`config.mk`:
```
export PLATFORM = ihp-sg13g2
export DESIGN_NAME = decode_ctrl_flow
export DESIGN_NICKNAME = d
export VERILOG_FILES = /design/src/rtl/decode_ctrl_flow.sv
export SDC_FILE = /design/constraint.sdc
export NUM_CORES = 1
export LEC_CHECK = 0
export ABC_AREA = 1
export BUFFER_PORTS_ARGS = -buffer_cell sg13g2_buf_2
export CELL_PAD_IN_SITES_DETAIL_PLACEMENT = 0
export CELL_PAD_IN_SITES_GLOBAL_PLACEMENT = 2
export CORE_UTILIZATION = 26
export DETAILED_ROUTE_END_ITERATION = 7
export GPL_TIMING_DRIVEN = 0
export HOLD_SLACK_MARGIN = 0.03
export PLACE_DENSITY = 0.82
export SYNTH_ARGS = -nofsm -noshare
export SYNTH_HDL_FRONTEND = slang
export SYNTH_SLANG_ARGS = --single-unit
```
`constraint.sdc`:
```
create_clock -name clock -period 2 [get_ports clock]
set_input_delay 0.1 -clock clock [delete_from_list [all_inputs] [get_ports clock]]
set_output_delay 0.1 -clock clock [all_outputs]
set_load 0.01 [all_outputs]
```
`src/rtl/decode_ctrl_flow.sv`:
```
// ID-stage control-flow and hazard unit: resolves MIPS-I branches/jumps with one
// architectural delay slot, detects load-use / branch-operand hazards, registers ID/EX.
module decode_ctrl_flow #(
    parameter bit          DELAY_SLOT_TRAP = 1'b1,
    parameter int unsigned STALL_CNT_W     = 16
) (
    input  logic                   clock,
    input  logic                   reset,
    input  logic [31:0]            if_id_instruc,
    input  logic [31:0]            if_id_nextpc,
    input  logic [31:0]            rf_id_rs_data,
    input  logic [31:0]            rf_id_rt_data,
    input  logic [4:0]             ex_mem_writereg,
    input  logic                   ex_mem_memread,
    output logic [4:0]             id_rf_rs_addr,
    output logic [4:0]             id_rf_rt_addr,
    output logic                   id_stall,
    output logic                   id_if_selpcsource,
    output logic [1:0]             id_if_selpctype,
    output logic [31:0]            id_if_pcimd2ext,
    output logic [31:0]            id_if_rega,
    output logic [31:0]            id_if_pcindex,
    output logic [31:0]            id_ex_instruc,
    output logic [31:0]            id_ex_nextpc,
    output logic [31:0]            id_ex_rega,
    output logic [31:0]            id_ex_regb,
    output logic [4:0]             id_ex_writereg,
    output logic                   id_ex_regwrite,
    output logic                   id_ex_memread,
    output logic                   id_ex_memwrite,
    output logic                   id_ex_link,
    output logic [STALL_CNT_W-1:0] id_stall_count
);
    typedef enum logic {NORMAL = 1'b0, DSLOT = 1'b1} state_t;
    state_t state;

    logic [5:0] op, fn;
    logic [4:0] rs, rt, rd;
    assign op = if_id_instruc[31:26];
    assign fn = if_id_instruc[5:0];
    assign rs = if_id_instruc[25:21];
    assign rt = if_id_instruc[20:16];
    assign rd = if_id_instruc[15:11];
    assign id_rf_rs_addr = rs;
    assign id_rf_rt_addr = rt;

    logic is_beq, is_bne, is_j, is_jal, is_jr, is_jalr;
    logic is_rtype, is_alui, is_load, is_store, is_resv;
    always_comb begin
        is_beq   = (op == 6'h04);
        is_bne   = (op == 6'h05);
        is_j     = (op == 6'h02);
        is_jal   = (op == 6'h03);
        is_jr    = (op == 6'h00) && (fn == 6'h08);
        is_jalr  = (op == 6'h00) && (fn == 6'h09);
        is_rtype = (op == 6'h00) && !is_jr && !is_jalr;
        is_alui  = (op[5:3] == 3'b001);
        is_load  = (op >= 6'h20) && (op <= 6'h25);
        is_store = (op >= 6'h28) && (op <= 6'h2B);
        is_resv  = !(is_beq || is_bne || is_j || is_jal || (op == 6'h00) ||
                     is_alui || is_load || is_store);
    end

    function automatic logic src_hit(input logic used, input logic [4:0] src,
                                     input logic [4:0] dst);
        return used && (src != 5'd0) && (src == dst);
    endfunction

    logic use_rs, use_rt, br_rs, br_rt, load_use, br_haz, hazard;
    assign use_rs = is_rtype || is_jr || is_jalr || is_alui || is_load || is_store ||
                    is_beq || is_bne;
    assign use_rt = is_rtype || is_store || is_beq || is_bne;
    assign br_rs  = is_beq || is_bne || is_jr || is_jalr;
    assign br_rt  = is_beq || is_bne;

    assign load_use = id_ex_memread &&
                      (src_hit(use_rs, rs, id_ex_writereg) || src_hit(use_rt, rt, id_ex_writereg));
    assign br_haz   = (id_ex_regwrite &&
                       (src_hit(br_rs, rs, id_ex_writereg) || src_hit(br_rt, rt, id_ex_writereg))) ||
                      (ex_mem_memread &&
                       (src_hit(br_rs, rs, ex_mem_writereg) || src_hit(br_rt, rt, ex_mem_writereg)));
    assign hazard   = load_use || br_haz;

    logic cf, dslot_cf, taken, want_redir, bubble;
    assign cf         = is_beq || is_bne || is_j || is_jal || is_jr || is_jalr;
    assign dslot_cf   = (state == DSLOT) && cf;
    assign taken      = (is_beq && (rf_id_rs_data == rf_id_rt_data)) ||
                        (is_bne && (rf_id_rs_data != rf_id_rt_data));
    // Control flow in the delay slot never redirects normally; it traps or dies as a bubble.
    assign want_redir = is_resv || (dslot_cf && DELAY_SLOT_TRAP) ||
                        ((state == NORMAL) && (taken || is_j || is_jal || is_jr || is_jalr));
    assign bubble     = hazard || is_resv || dslot_cf;

    assign id_stall          = reset && hazard;
    assign id_if_selpcsource = reset && !hazard && want_redir;
    assign id_if_pcimd2ext   = if_id_nextpc + {{14{if_id_instruc[15]}}, if_id_instruc[15:0], 2'b00};
    assign id_if_rega        = rf_id_rs_data;
    assign id_if_pcindex     = {if_id_nextpc[31:28], if_id_instruc[25:0], 2'b00};

    always_comb begin
        id_if_selpctype = 2'b00;
        if (is_resv || dslot_cf)   id_if_selpctype = 2'b11;
        else if (is_j || is_jal)   id_if_selpctype = 2'b10;
        else if (is_jr || is_jalr) id_if_selpctype = 2'b01;
    end

    logic [4:0] dest;
    always_comb begin
        dest = 5'd0;
        if (is_rtype || is_jalr)     dest = rd;
        else if (is_alui || is_load) dest = rt;
        else if (is_jal)             dest = 5'd31;
    end

    // Link value is taken from the jump's own nextpc, never from the delay-slot instruction.
    logic link;
    assign link = is_jal || is_jalr;

    always_ff @(posedge clock or negedge reset) begin
        if (!reset) begin
            state          <= NORMAL;
            id_stall_count <= '0;
            id_ex_instruc  <= '0;
            id_ex_nextpc   <= '0;
            id_ex_rega     <= '0;
            id_ex_regb     <= '0;
            id_ex_writereg <= '0;
            id_ex_regwrite <= 1'b0;
            id_ex_memread  <= 1'b0;
            id_ex_memwrite <= 1'b0;
            id_ex_link     <= 1'b0;
        end else begin
            if (hazard && !(&id_stall_count))
                id_stall_count <= id_stall_count + STALL_CNT_W'(1);
            if (!hazard)
                state <= ((state == NORMAL) && id_if_selpcsource && (id_if_selpctype != 2'b11))
                         ? DSLOT : NORMAL;
            if (bubble) begin
                id_ex_instruc  <= '0;
                id_ex_nextpc   <= '0;
                id_ex_rega     <= '0;
                id_ex_regb     <= '0;
                id_ex_writereg <= '0;
                id_ex_regwrite <= 1'b0;
                id_ex_memread  <= 1'b0;
                id_ex_memwrite <= 1'b0;
                id_ex_link     <= 1'b0;
            end else begin
                id_ex_instruc  <= if_id_instruc;
                id_ex_nextpc   <= if_id_nextpc;
                id_ex_rega     <= rf_id_rs_data;
                id_ex_regb     <= link ? (if_id_nextpc + 32'd4) : rf_id_rt_data;
                id_ex_writereg <= dest;
                id_ex_regwrite <= (dest != 5'd0);
                id_ex_memread  <= is_load;
                id_ex_memwrite <= is_store;
                id_ex_link     <= link;
            end
        end
    end
endmodule

```
* Word level (Yosys, flattened, before mapping)
Cells that the tools add are included.
Word-level totals: flip-flop bits (word level) 154, input bits 136, output and inout bits 263, word-level logic and storage cells 129
Operators by class: order comparisons 4, reduce and logical (&&, ||, !) cells 79, mux-type cells 17, $add $sub $neg 3, equality and inequality tests 14, bitwise logic cells 1
Operators by type and width (number):
- $mux 32 | 5
- $logic_or 1x1->1 | 40
- $add 32x3->32 const B | 1
- $add 32x32->32 | 1
- $eq 32x32->1 | 1
- $ne 32x32->1 | 1
- $logic_and 1x1->1 | 29
- $eq 5x5->1 | 4
- $mux 5 | 4
- $add 16x1->16 const B | 1
- $reduce_and 16->1 | 1
- $reduce_bool 5->1 | 3
- $eq 6x2->1 const B | 2
- $eq 6x3->1 const B | 2
- $eq 6x4->1 const B | 2
- $ge 6x6->1 const B | 2
- $le 6x6->1 const B | 2
- $logic_not 6->1 | 1
- $mux 1 | 6
- $logic_not 1->1 | 5
- $mux 2 | 2
- $eq 3x1->1 const B | 1
- $ne 2x2->1 const B | 1
- $not 1->1 | 1

* Depth between registers and ports, before layout
Gate-level depths: netlist (run 1).
word-level depth 23, mapped depth 26, depth with buffers taken out 26

* Least setup slack after synthesis (run 1)
No wires, ideal clock.
path kind input-to-reg, from input port if_id_nextpc[5], to register id_ex_regb[31], arrival time 2057 ps, buffers on the path 1, path slack -179 ps, stages 20, data required time 1878 ps, cell sequence buf_1 > nand4_1 > nor2_2 > nand3_1 > nor2_2 > nand3_1 > nor2_2 > nand2_2 > nor2_2 > nand2_2 > nor2_2 > nand2_2 > nor2_2 > nand2_2 > nor2_2 > nand4_1 > nor3_2 > nand3_1 > xnor2_1 > a21oi_2
On the way: longest elaborated chain between the ends 3
Ends and longest elaborated chain:
- start: declaration | line 10 | input logic [31:0] if_id_nextpc,
- $add 32x3->32 | line 152 | id_ex_regb <= link ? (if_id_nextpc + 32'd4) : rf_id_rt_data;
- $mux 32 | line 152
- $mux 32 | line 138 | if (bubble) begin
- end signal: assignment | line 152
- end: declaration | line 26 | output logic [31:0] id_ex_regb,
Every way passes these cells. A chain may end at the register's enable or synchronous reset.

* Worst setup path after layout (run 1)
from input port if_id_nextpc[2], to output port id_if_pcimd2ext[28]
On the way: longest elaborated chain between the ends 1
Ends and longest elaborated chain:
- $add 32x32->32 | line 96 | assign id_if_pcimd2ext = if_id_nextpc + {{14{if_id_instruc[15]}}, if_id_instruc[15:0], 2'b00};
- end: declaration | line 20 | output logic [31:0] id_if_pcimd2ext,
Every way passes these cells.

==> summary.md, run 1 <==
| Metric | Value |
|---|---|
| Vias in the first global route | 9994 |
| Row count | 63 |
| Area after DPL | 0.0190 mm^2 |
| Hold Path Sink | id_ex_rega[31]$_DFF_PN0_ |
| Final non-filler cell area | 0.0246 mm^2 |
| Initial antenna violation count | 0 |
| Reg area | 0.00750 mm^2 |
| Crit-path max FO | 4 |
| Core Area | 0.0572 mm^2 |
| Hold Vio Cnt, Final | 0 |
| Skew-Pair Late Insertion Delay | 0.38 ns |
| Die Ht | 276 um |
| Hold crit path type | input pin to flip-flop |
| Cell area after synthesis | 0.0151 mm^2 |
| Remaining global-route overflow | 0 |
| Most frequent cells in the layout | buf_2 (411), buf_1 (289), dfrbpq_1 (151) |
| Max Cap Violations | 0 |
| PnR worst setup slack | -0.151 ns |
| Worst reg2reg startpoint | id_stall_count[2]$_DFFE_PN0P_ |
| Commonest non-fill, non-tap cell in the layout | buf_2 |
| Die Footprint | 0.0760 mm^2 |
| Top post-synthesis cells by area | dfrbpq_1 (50%), nand2_1 (7.0%), xnor2_1 (6.6%), nor2_1 (5.7%), buf_1 (5.1%) |
| Worst Tran Pin Value | 0.360 ns |
| First-pass DRT Iterations | 5 |
| R2r setup slk | 0.10 ns |
| Pwr Density | 385 mW/mm^2 |
| Number of diodes | 0 |
| Failing checks | max-fanout violations, negative setup slack |
| Yosys synthesis warning count | 1 |
| P_leak | 2200 nW |
| Detailed Route WL | 57800 um |
| Tapcell count | 0 |
| Synth area leader | dfrbpq_1 |
| Area delta synth->final | 63.0% |
| Vias per cell | 5.14 |
| Via count | 9417 |
| First-pass GRT wire length | 82600 um |
| CP arrival | 2.05 ns |
| Drt drc | 0 |
| Final Util | 0.430 |
| CTS Buf Count | 49 |
| Routed WL per cell | 31.5 um |
| Max Slew Vio Count | 0 |
| Reg clk slew, reported paths | 0.03 ns |
| Critical path class | input pin to output port |
| CTS H-tree depth | 5 |
| Slew headroom | 0.856 |
| Synth top area share | 0.498 |
| Root Driver | buf_8 |
| Max Fclk | 0.465 GHz |
| Iter 0 DRT Violations | 442 |
| Startpoint types | input pin |
| Status | complete, but fails checks |
| Final Critical Period | 2.15 ns |
| Synth cell types | 27 |
| All-Layer GR Usage | 0.0985 |
| Ports | 399 |
| HPWL Detailed | 45000 um |
| FF-to-FF path depth | 23 |
| Die width | 276 um |
| Clk sink count | 153 |
| Endpoints failing setup | 11 |
| Critical path endpoint category | output port |
| Proportion of layout cells with a drive suffix above 1 | 0.320 |
| R2R Path End | id_stall_count[13]$_DFFE_PN0P_ |
| Cells after synthesis | 1036 |
| Synthesized flop and latch total | 153 |
| Clk_skew | 0.0193 ns |
| Min-Delay Path Depth | 3 |
| Area occupied by multi-input gates | 0.00632 mm^2 |
| Max VDD drop | 0.00916 V |
| Starting Density | 0.264 |
| Period utilisation layout | 1.08 |
| CTS tree | done |
| Final #Nets | 1964 |
| Unrepaired setup endpoints after global routing | true |
| Required time worst endpoint | 1.90 ns |
| Syn_area_per_cell | 14.5 um^2 |
| Pin count of the biggest net entering global routing | 17 |
| Worst setup startpoint | if_id_nextpc[2] |
| Antenna violation net count after detailed routing | 0 |
| PortBufs | 388 |
| Filler cell count | 3624 |
| Max clock buf depth | 3 |
| Hold path start | rf_id_rs_data[31] |
| Max-fanout violation count | 1 |
| Sequential-to-total area share from yosys stat | 0.498 |
| Final RePlAce weighted congestion | 0.598 |
## metrics by stage
| step | TNS (ns) | total power [mW] | setup slack (ns) | std cells | hold slack [ns] |
|---|---|---|---|---|---|
| 6_report | -0.698 | 9.46 | -0.151 | 1833 | 0.0417 |
| 3_5_place_dp | -46.49 | 5.62 | -0.924 | 1479 | 0.270 |
| 3_3_place_gp | -70.39 | 5.60 | -0.898 | 1426 | 0.272 |
| 5_1_grt | -4.77 | 9.81 | -0.329 | 1833 | 0.0378 |
| 2_1_floorplan | -0.486 | 4.91 | -0.179 | 1038 | 0.190 |
| 4_1_cts | -1.19 | 9.48 | -0.107 | 1848 | 0.0306 |
## critical path: stages
cell     delay (ns)
buf_16         0.05
nand2_2        0.06
buf_1          0.08
o21ai_1        0.09
buf_2          0.12
nand2_2        0.07
nand3_1        0.07
nand3_1        0.12
nand2_1        0.08
nand3_1        0.11
nand2_2        0.06
nand3_1        0.10
nand2_2        0.10
nand2_2        0.07
nand2_2        0.04
nand2_2        0.05
nand2_2        0.04
nand2_2        0.05
nand2_2        0.05
nand2_2        0.05
nand2_2        0.04
nand2_2        0.05
nand2_2        0.04
nand2_2        0.05
nand2_2        0.04
buf_1          0.08
xnor2_1        0.09
buf_2          0.11
## worst max path at each step
stage                                          end  slack [ns]
after floorplan           id_ex_regb[31]$_DFF_PN0_       -0.18
after global placement    id_ex_regb[31]$_DFF_PN0_       -0.90
after detailed placement  id_ex_regb[31]$_DFF_PN0_       -0.92
after CTS                      id_if_pcimd2ext[21]       -0.11
after global routing           id_if_pcimd2ext[30]       -0.33
final                          id_if_pcimd2ext[28]       -0.15
## report_power, final
group	switching (mW)	internal, mW
registers	0.0354	4.34
clock network	1.16	2.38
logic	0.806	0.736
total	2.00	7.46
## cells in the mapped netlist (all sizes together)
library cell and n:
nand4 13, nand3b 3, tielo 1, nor2b 47, nand2b 6, xnor2 68
and2 5, o21ai 42, a221oi 5, buf 110, dfrbpq 153, a21oi 56
nor2 129, nor4 7, xor2 39, nand2 152, nand3 37, nor3 13
inv 137, a21o 2, a22oi 11
## logic make-up (layout without fill, tap and decap cells)
group | after synthesis | count (layout) | share of synthesized area
and+or+nand+nor | 412 | 412 | 0.222
buffers and inverters | 247 | 1042 | 0.103
DFF | 153 | 153 | 0.498
AOI/OAI and AO/OA | 116 | 116 | 0.0738
xor gates and xnor gates | 107 | 107 | 0.103
other | 1 | 3 | 0.000482
## routing by layer
metal	routed length, um	share of wire	GRT usage
Metal5	45	0.00078	0
Metal4	1170	0.020	0.000563
Metal3	25900	0.45	0.159
Metal2	30700	0.53	0.243
## registers in the layout, indices dropped and copies added (netlist names)
name / count
id_ex_instruc: 31
id_ex_link: 1
id_ex_memread: 1
id_ex_memwrite: 1
id_ex_nextpc: 32
id_ex_rega: 32
id_ex_regb: 32
id_ex_regwrite: 1
id_ex_writereg: 5
id_stall_count: 16
state: 1
## timing repair
| item | in CTS | in global routing |
|---|---|---|
| gates resized for setup | 92 | 63 |
| pin swaps | 27 | 44 |
| setup endpoints to repair | 135 | 149 |
| hold buffers | 126 | 1 |
| endpoints found under the hold margin | 127 | 1 |
| setup buffers | 198 | 67 |
## layout make-up
| type | count | share of cell area |
|---|---|---|
| Timing Repair Buffer | 741 | 0.310 |
| Sequential cell | 153 | 0.305 |
| Multi-Input combinational cell | 635 | 0.257 |
| Clock buffer | 49 | 0.0612 |
| Buffer | 108 | 0.0329 |
| Inverter | 137 | 0.0313 |
| Clock inverter | 7 | 0.00155 |
| Tie cell | 3 | 0.000887 |
Note: power is estimated with default switching activity, not from simulation.
==> run 2, diff against run 1 <==
Settings changed: PLACE_DENSITY 0.82 to 0.74.
==> run 2 against run 1 <==
The run still ends with max-fanout violations, negative setup slack unresolved. Worst setup slack improved by 0.041 ns. Cell area rose by 1.7%. Maximum frequency grew 1.9%. Combinational power hardly changed. Via count is 0.41% higher. Cell count increased by 1.9%. Power fell by 0.13%. First-iteration DRC count grew 18%. Clock power hardly changed.
==> summary.md, run 2 (synthesized netlist as in run 1, its figures left out) <==
| Metric | Value |
|---|---|
| Status | complete, but fails checks |
| Failing checks | max-fanout violations, negative setup slack |
| Metal2 WL | 32600 um (+6.1%) |
| Die Ht | 276 um (unchanged) |
| Drt drc | 0 (unchanged) |
| Iter 0 DRT Violations | 523 (+18%) |
| P_leak | 2180 nW (-1.1%) |
| Slew headroom | 0.806 (-0.0502) |
| PortBufs | 388 (unchanged) |
| Period utilisation layout | 1.05 (-0.0203) |
| Number of diodes | 0 (unchanged) |
| Clk sink count | 153 (unchanged) |
| Vias in the first global route | 10185 (+1.9%) |
| Die Footprint | 0.0760 mm^2 (unchanged) |
| Hold Vio Cnt, Final | 0 (unchanged) |
| PnR worst setup slack | -0.110 ns (+0.0406 ns) |
| Final non-filler cell area | 0.0250 mm^2 (+1.7%) |
| Max VDD drop | 0.00930 V (+1.6%) |
| Pwr Density | 379 mW/mm^2 (-1.8%) |
| Most frequent cells in the layout | buf_2 (408), buf_1 (309), dfrbpq_1 (149) |
| First-pass DRT Iterations | 4 (-1) |
| Final #Nets | 1998 (+1.7%) |
| Root Driver | buf_8 |
| Die width | 276 um (unchanged) |
| Area delta synth->final | 65.7% |
| Endpoints failing setup | 12 (+1) |
| Filler cell count | 3616 (-0.22%) |
| Hold crit path type | input pin to flip-flop |
| Max Slew Vio Count | 0 (unchanged) |
| Critical path endpoint category | flip-flop |
| Max Fclk | 0.474 GHz (+1.9%) |
| Reg clk slew, reported paths | 0.03 ns (about the same) |
| Hold Path Sink | id_ex_regb[13]$_DFF_PN0_ |
| Worst reg2reg startpoint | id_stall_count[0]$_DFFE_PN0P_ |
| Final Critical Period | 2.11 ns (-0.0406 ns) |
| FF-to-FF path depth | 23 (unchanged) |
| Required time worst endpoint | 2.24 ns (+0.34 ns) |
| Starting Density | 0.264 (unchanged) |
| Max clock buf depth | 3 (unchanged) |
| R2R Path End | id_stall_count[13]$_DFFE_PN0P_ |
| Skew-Pair Late Insertion Delay | 0.38 ns (about the same) |
| Initial antenna violation count | 0 (unchanged) |
| R2r setup slk | 0.15 ns (+0.05 ns) |
| Routed WL per cell | 31.9 um (+1.3%) |
| Max Cap Violations | 0 (unchanged) |
| All-Layer GR Usage | 0.102 (+0.00345) |
| Detailed Route WL | 59600 um (+3.1%) |
| CTS H-tree depth | 5 (unchanged) |
| Unrepaired setup endpoints after global routing | true |
| Metal4 wire length | 936 um (-20%) |
| Row count | 63 (unchanged) |
| Area after DPL | 0.0190 mm^2 (about the same) |
| CTS tree | done |
| Metal3 routed WL | 26100 um (+0.85%) |
| Antenna violation net count after detailed routing | 0 (unchanged) |
| Startpoint types | input pin |
| Clk_skew | 0.0110 ns (-0.00827 ns) |
| Via count | 9456 (+0.41%) |
| Place WS | -1.05 ns (-0.121 ns) |
| Max-fanout violation count | 1 (unchanged) |
| Area occupied by multi-input gates | 0.00629 mm^2 (-0.43%) |
| Proportion of layout cells with a drive suffix above 1 | 0.319 (-0.00101) |
| Min-Delay Path Depth | 4 (+1) |
| First-pass GRT wire length | 85200 um (+3.1%) |
| Hold path start | if_id_nextpc[12] |
| Regs by FF count | id_ex_nextpc x32, id_ex_rega x32, id_ex_regb x32 |
| Ports | 399 (unchanged) |
| Tapcell count | 0 (unchanged) |
| Pin count of the biggest net entering global routing | 17 (unchanged) |
| Final RePlAce weighted congestion | 0.592 (-1.0%) |
| Commonest non-fill, non-tap cell in the layout | buf_2 |
| CP arrival | 2.35 ns (+0.30 ns) |
| CTS Buf Count | 49 (unchanged) |
| Final Util | 0.437 (+0.00718) |
| Critical path class | input pin to flip-flop |
| Core Area | 0.0572 mm^2 (unchanged) |
| Worst Tran Pin Value | 0.486 ns (+0.126 ns) |
| Crit-path max FO | 4 (unchanged) |
| Smallest hold slack | 0.0520 ns (+0.0103 ns) |
| Top Metal Used | Metal5 |
| Vias per cell | 5.06 (-1.4%) |
| Total power | 9.45 mW (-0.13%) |
| Reg area | 0.00750 mm^2 (about the same) |
| Remaining global-route overflow | 0 (unchanged) |
| HPWL Detailed | 46200 um (+2.7%) |
==> run 2: cell type report <==
type,instances,area share
Timing Repair Buffer,774,0.320
Clock buffer,49,0.0602
Tie cell,3,0.000872
Buffer,109,0.0342
Inverter,137,0.0310
Sequential cell,153,0.300
Multi-Input combinational cell,635,0.252
Clock inverter,7,0.00153
==> run 2: critical path: stages <==
cell and delay [ns]:
buf_16 0.05, buf_2 0.07, nand2_2 0.06, nor2_2 0.06, nand4_1 0.12, buf_2 0.11, nor2_2 0.08, nand3_1 0.14
nor2_2 0.09, nand3_1 0.08, buf_4 0.10, nor2_2 0.07, nand2_2 0.06, nor2_2 0.07, nand2_2 0.07, nor2_2 0.07
nand2_2 0.06, nor2_2 0.09, nand2_2 0.08, nor2_2 0.07, nand4_1 0.11, buf_4 0.12, nor3_2 0.09, nand3_1 0.14
xnor2_1 0.14, a21oi_2 0.06
==> run 2: per-stage QoR <==
| stage | setup TNS, ns | instances |
|---|---|---|
| after floorplan | -0.486 | 1038 |
| final | -0.577 | 1867 |
| after global routing | -3.89 | 1867 |
| after global placement | -76.43 | 1426 |
| after CTS | -2.59 | 1908 |
| after detailed placement | -51.28 | 1477 |
==> run 2: how the worst max path moves through the flow <==
stage	end	from	slack (ns)	cells after the start
global placement	id_ex_regb[31]$_DFF_PN0_	if_id_nextpc[2]	-1.02	22
finish	id_ex_regb[31]$_DFF_PN0_	if_id_nextpc[2]	-0.11	26
global route	id_ex_regb[31]$_DFF_PN0_	if_id_nextpc[2]	-0.30	26
detailed placement	id_ex_regb[31]$_DFF_PN0_	if_id_nextpc[2]	-1.05	22
CTS	id_if_pcimd2ext[8]	if_id_instruc[0]	-0.17	30
floorplan	id_ex_regb[31]$_DFF_PN0_	if_id_nextpc[2]	-0.18	21
==> run 2: per-layer routing <==
layer   GRT usage  vias to the layer above
Metal5          0                        -
Metal3      0.159                      120
Metal4    0.00225                        2
Metal1          -                     4933
Metal2      0.256                     4401
==> run 2: what timing repair did <==
action	4_1_cts	5_1_grt
resized for setup	94	81
endpoints found under the hold margin	127	3
endpoints found under the setup margin	137	153
setup buffers	271	46
pin swaps	31	46
hold buffers	129	3
==> run 2: power by group <==
part           switching, mW  internal [mW]
Sequential            0.0335           4.34
Clock                   1.16           2.38
Combinational          0.805          0.729
Total                   2.00           7.45
==> run 3, diff against run 2 <==
Settings changed: ABC_AREA 1 to 0, CORE_UTILIZATION 26 to 28, GPL_TIMING_DRIVEN 0 to default, PLACE_DENSITY 0.74 to default, PLACE_DENSITY_LB_ADDON from default to 0.1.
==> run 3 against run 2 <==
The flow finishes with violations (max-fanout violations). First-iteration DRC count fell by 35%. Combinational power shrank 14%. Worst setup slack gained 0.21 ns. Register-to-register slack improved by 0.05 ns. Critical path depth decreased by 14. Clock power hardly changed. Cell area is 7.9% lower. Cell count down 17%. Sequential share of layout area rose by 2.5 points. Utilization down 2.5 points. Non-clock buffer count decreased by 239.
==> summary.md, run 3 <==
| Metric | Value |
|---|---|
| Iter 0 DRT Violations | 342 (-35%) |
| Drt drc | 0 (unchanged) |
| Number of diodes | 0 (unchanged) |
| Vias per cell | 5.45 (+7.6%) |
| Synthesized flop and latch total | 153 (unchanged) |
| NetSw | 1.85 mW (-7.5%) |
| Final Critical Period | 1.90 ns (-0.209 ns) |
| Antenna violation net count after detailed routing | 0 (unchanged) |
| Final #Nets | 1673 (-16%) |
| Max Slew Vio Count | 0 (unchanged) |
| Remaining global-route overflow | 0 (unchanged) |
| Cell area after synthesis | 0.0160 mm^2 (+5.9%) |
| Synth top area share | 0.470 (-0.0276) |
| Commonest cells in the netlist | dfrbpq_1 (153), buf_1 (148), nor2_1 (109) |
| Clock Power Share | 0.381 (+0.006) |
| Commonest non-fill, non-tap cell in the layout | buf_2 |
| Cells after synthesis | 1007 (-2.8%) |
| HPWL Detailed | 43900 um (-4.9%) |
| CTS Buf Count | 49 (unchanged) |
| Critical path class | input pin to output port |
| Unrepaired setup endpoints after global routing | true |
| Hold Vio Cnt, Final | 0 (unchanged) |
| Status | complete, but fails checks |
| Worst Tran Pin Value | 0.347 ns (-0.139 ns) |
| Synth area leader | dfrbpq_1 |
| Vias in the first global route | 9061 (-11%) |
| PortBufs | 395 (+1.8%) |
| Clk sink count | 153 (unchanged) |
| Total power | 9.23 mW (-2.4%) |
| Detailed Route WL | 53600 um (-10%) |
| Max Fclk | 0.526 GHz (+11%) |
| Reg clk slew, reported paths | 0.03 ns (about the same) |
| Period utilisation layout | 0.950 (-0.105) |
| Yosys synthesis warning count | 1 (unchanged) |
| Place WS | 0.000502 ns (+1.05 ns) |
| Tapcell count | 0 (unchanged) |
| Filler cell count | 3583 (-0.91%) |
| Slew headroom | 0.862 (+0.0556) |
| Clk_skew | 0.00815 ns (-0.00288 ns) |
| Sequential-to-total area share from yosys stat | 0.470 (-0.0276) |
| First-pass DRT Iterations | 4 (unchanged) |
| Core Area | 0.0558 mm^2 (-2.4%) |
| P_leak | 2200 nW (+0.81%) |
| Top post-synthesis cells by area | dfrbpq_1 (47%), xor2_1 (7.4%), buf_1 (6.7%), and2_1 (5.6%), xnor2_1 (5.4%) |
| Syn_area_per_cell | 15.8 um^2 (+8.9%) |
| All-Layer GR Usage | 0.0923 (-0.00973) |
| Max-fanout violation count | 1 (unchanged) |
| Seq pwr share | 0.475 (+0.012) |
| Initial antenna violation count | 0 (unchanged) |
| Most common cell in the netlist | dfrbpq_1 |
| Main synth FF type | dfrbpq_1 |
| Synth cell types | 34 (+26%) |
| First-pass GRT wire length | 76400 um (-10%) |
| Most frequent cells in the layout | buf_2 (416), dfrbpq_1 (153), dlygate4sd3_1 (117) |
| Root Driver | buf_8 |
| CTS H-tree depth | 5 (unchanged) |
| P_int | 7.38 mW (-1.0%) |
| Ports | 399 (unchanged) |
| Smallest hold slack | 0.0549 ns (+0.00296 ns) |
| Starting Density | 0.286 (+0.0223) |
| Die width | 274 um (-0.74%) |
| Via count | 8402 (-11%) |
| Max clock buf depth | 3 (unchanged) |
| Endpoints failing setup | 0 (-12) |
| PnR worst setup slack | 0.0994 ns (+0.209 ns) |
| Proportion of layout cells with a drive suffix above 1 | 0.326 (+0.00632) |
| Hold crit path type | input pin to flip-flop |
| Critical path endpoint category | output port |
| Skew-Pair Late Insertion Delay | 0.38 ns (about the same) |
| Routed WL per cell | 34.7 um (+8.7%) |
| Max VDD drop | 0.00712 V (-24%) |
| Max Cap Violations | 0 (unchanged) |
| Switch share | 0.200 (-0.0111) |
| Area after DPL | 0.0192 mm^2 (+1.5%) |
| CP arrival | 1.80 ns (-0.55 ns) |
| Die Ht | 274 um (-0.74%) |
| Pin count of the biggest net entering global routing | 17 (unchanged) |
| Final non-filler cell area | 0.0230 mm^2 (-7.9%) |
| Gate power share | 0.143 (-0.019) |
| CTS tree | done |
| Crit-path max FO | 6 (+2) |
| Pwr Density | 401 mW/mm^2 (+6.0%) |
| Startpoint types | input pin |
| Regs by FF count | id_ex_nextpc x32, id_ex_rega x32, id_ex_regb x32 |
| Failing checks | max-fanout violations |
| Required time worst endpoint | 1.90 ns (-0.34 ns) |
| Row count | 62 (-1.6%) |
| Area delta synth->final | 44.2% |
| Final RePlAce weighted congestion | 0.559 (-5.5%) |
| Die Footprint | 0.0749 mm^2 (-1.5%) |
run 3: cell type report:
class	count	area, um^2	area share
Clock buffer	49	1500	0.0654
Clock inverter	7	38.1	0.00166
Inverter	19	103	0.00450
Multi-Input combinational cell	667	7110	0.309
Sequential cell	153	7500	0.326
Tie cell	3	21.8	0.000947
Timing Repair Buffer	644	6730	0.292
run 3: power groups by stage:
stage	Combinational (mW)	Sequential [mW]	Clock [mW]
after detailed placement	1.18	4.42	0
after global placement	1.18	4.42	0
after global routing	1.46	4.39	3.74
final	1.32	4.39	3.52
after CTS	1.32	4.39	3.58
after floorplan	0.515	4.46	0
run 3: kinds of logic (layout without fill, tap and decap cells):
| kind of cell | count (synthesis) | after routing | share of synthesized area |
|---|---|---|---|
| flip-flops | 153 | 153 | 0.470 |
| XOR/XNOR | 140 | 140 | 0.127 |
| other | 1 | 3 | 0.000455 |
| AND/OR/NAND/NOR | 401 | 401 | 0.224 |
| AO/OA/AOI/OAI | 114 | 114 | 0.0754 |
| multiplexers | 12 | 12 | 0.0137 |
| buffers and inverters | 186 | 719 | 0.0894 |
run 3: what timing repair did:
| item | 4_1_cts | 5_1_grt |
|---|---|---|
| gates resized for setup | 1 | 23 |
| pin swaps | 0 | 19 |
| setup buffers | 0 | 15 |
| setup endpoints to repair | 1 | 17 |
| hold endpoints to repair | 118 | 0 |
| hold buffers | 117 | 0 |
run 3: per-layer routing:
metal / vias to the layer above / routed length (um) / GRT usage
Metal1: 4420 / - / -
Metal2: 3885 / 29400 / 0.229
Metal3: 95 / 23600 / 0.148
Metal4: 2 / 629 / 0
Metal5: - / 2 / 0
run 3: through the flow:
stage                     TNS (ns)  cells   util
after floorplan                  0   1009      -
after global placement    -0.00314   1354  0.345
after detailed placement         0   1354  0.345
after CTS                        0   1527  0.407
after global routing        -0.209   1542  0.412
final                            0   1542  0.412
run 3: worst paths after layout:
path	depth (start not counted)	startpoint	slack (ns)	to
max	12	if_id_instruc[29]	0.1	id_if_selpcsource
min	4	if_id_instruc[0]	0.05	id_ex_instruc[0]$_DFF_PN0_
max reg2reg	10	id_ex_writereg[0]$_DFF_PN0_	0.20	id_ex_memwrite$_DFF_PN0_
min reg2reg	1	id_stall_count[9]$_DFFE_PN0P_	0.29	id_stall_count[9]$_DFFE_PN0P_
max in group asynchronous	4	reset	1.28	id_stall_count[2]$_DFFE_PN0P_
min in group asynchronous	2	reset	0.15	id_ex_instruc[7]$_DFF_PN0_
run 3: critical path, cell delays in order:
cell and delay [ns]:
dlygate4sd3_1 0.38, buf_2 0.12, nor3_1 0.16, and2_2 0.17, and2_1 0.11, buf_1 0.12, or3_1 0.11, a21oi_1 0.09
buf_1 0.11, o21ai_1 0.05, and4_1 0.19, buf_2 0.09
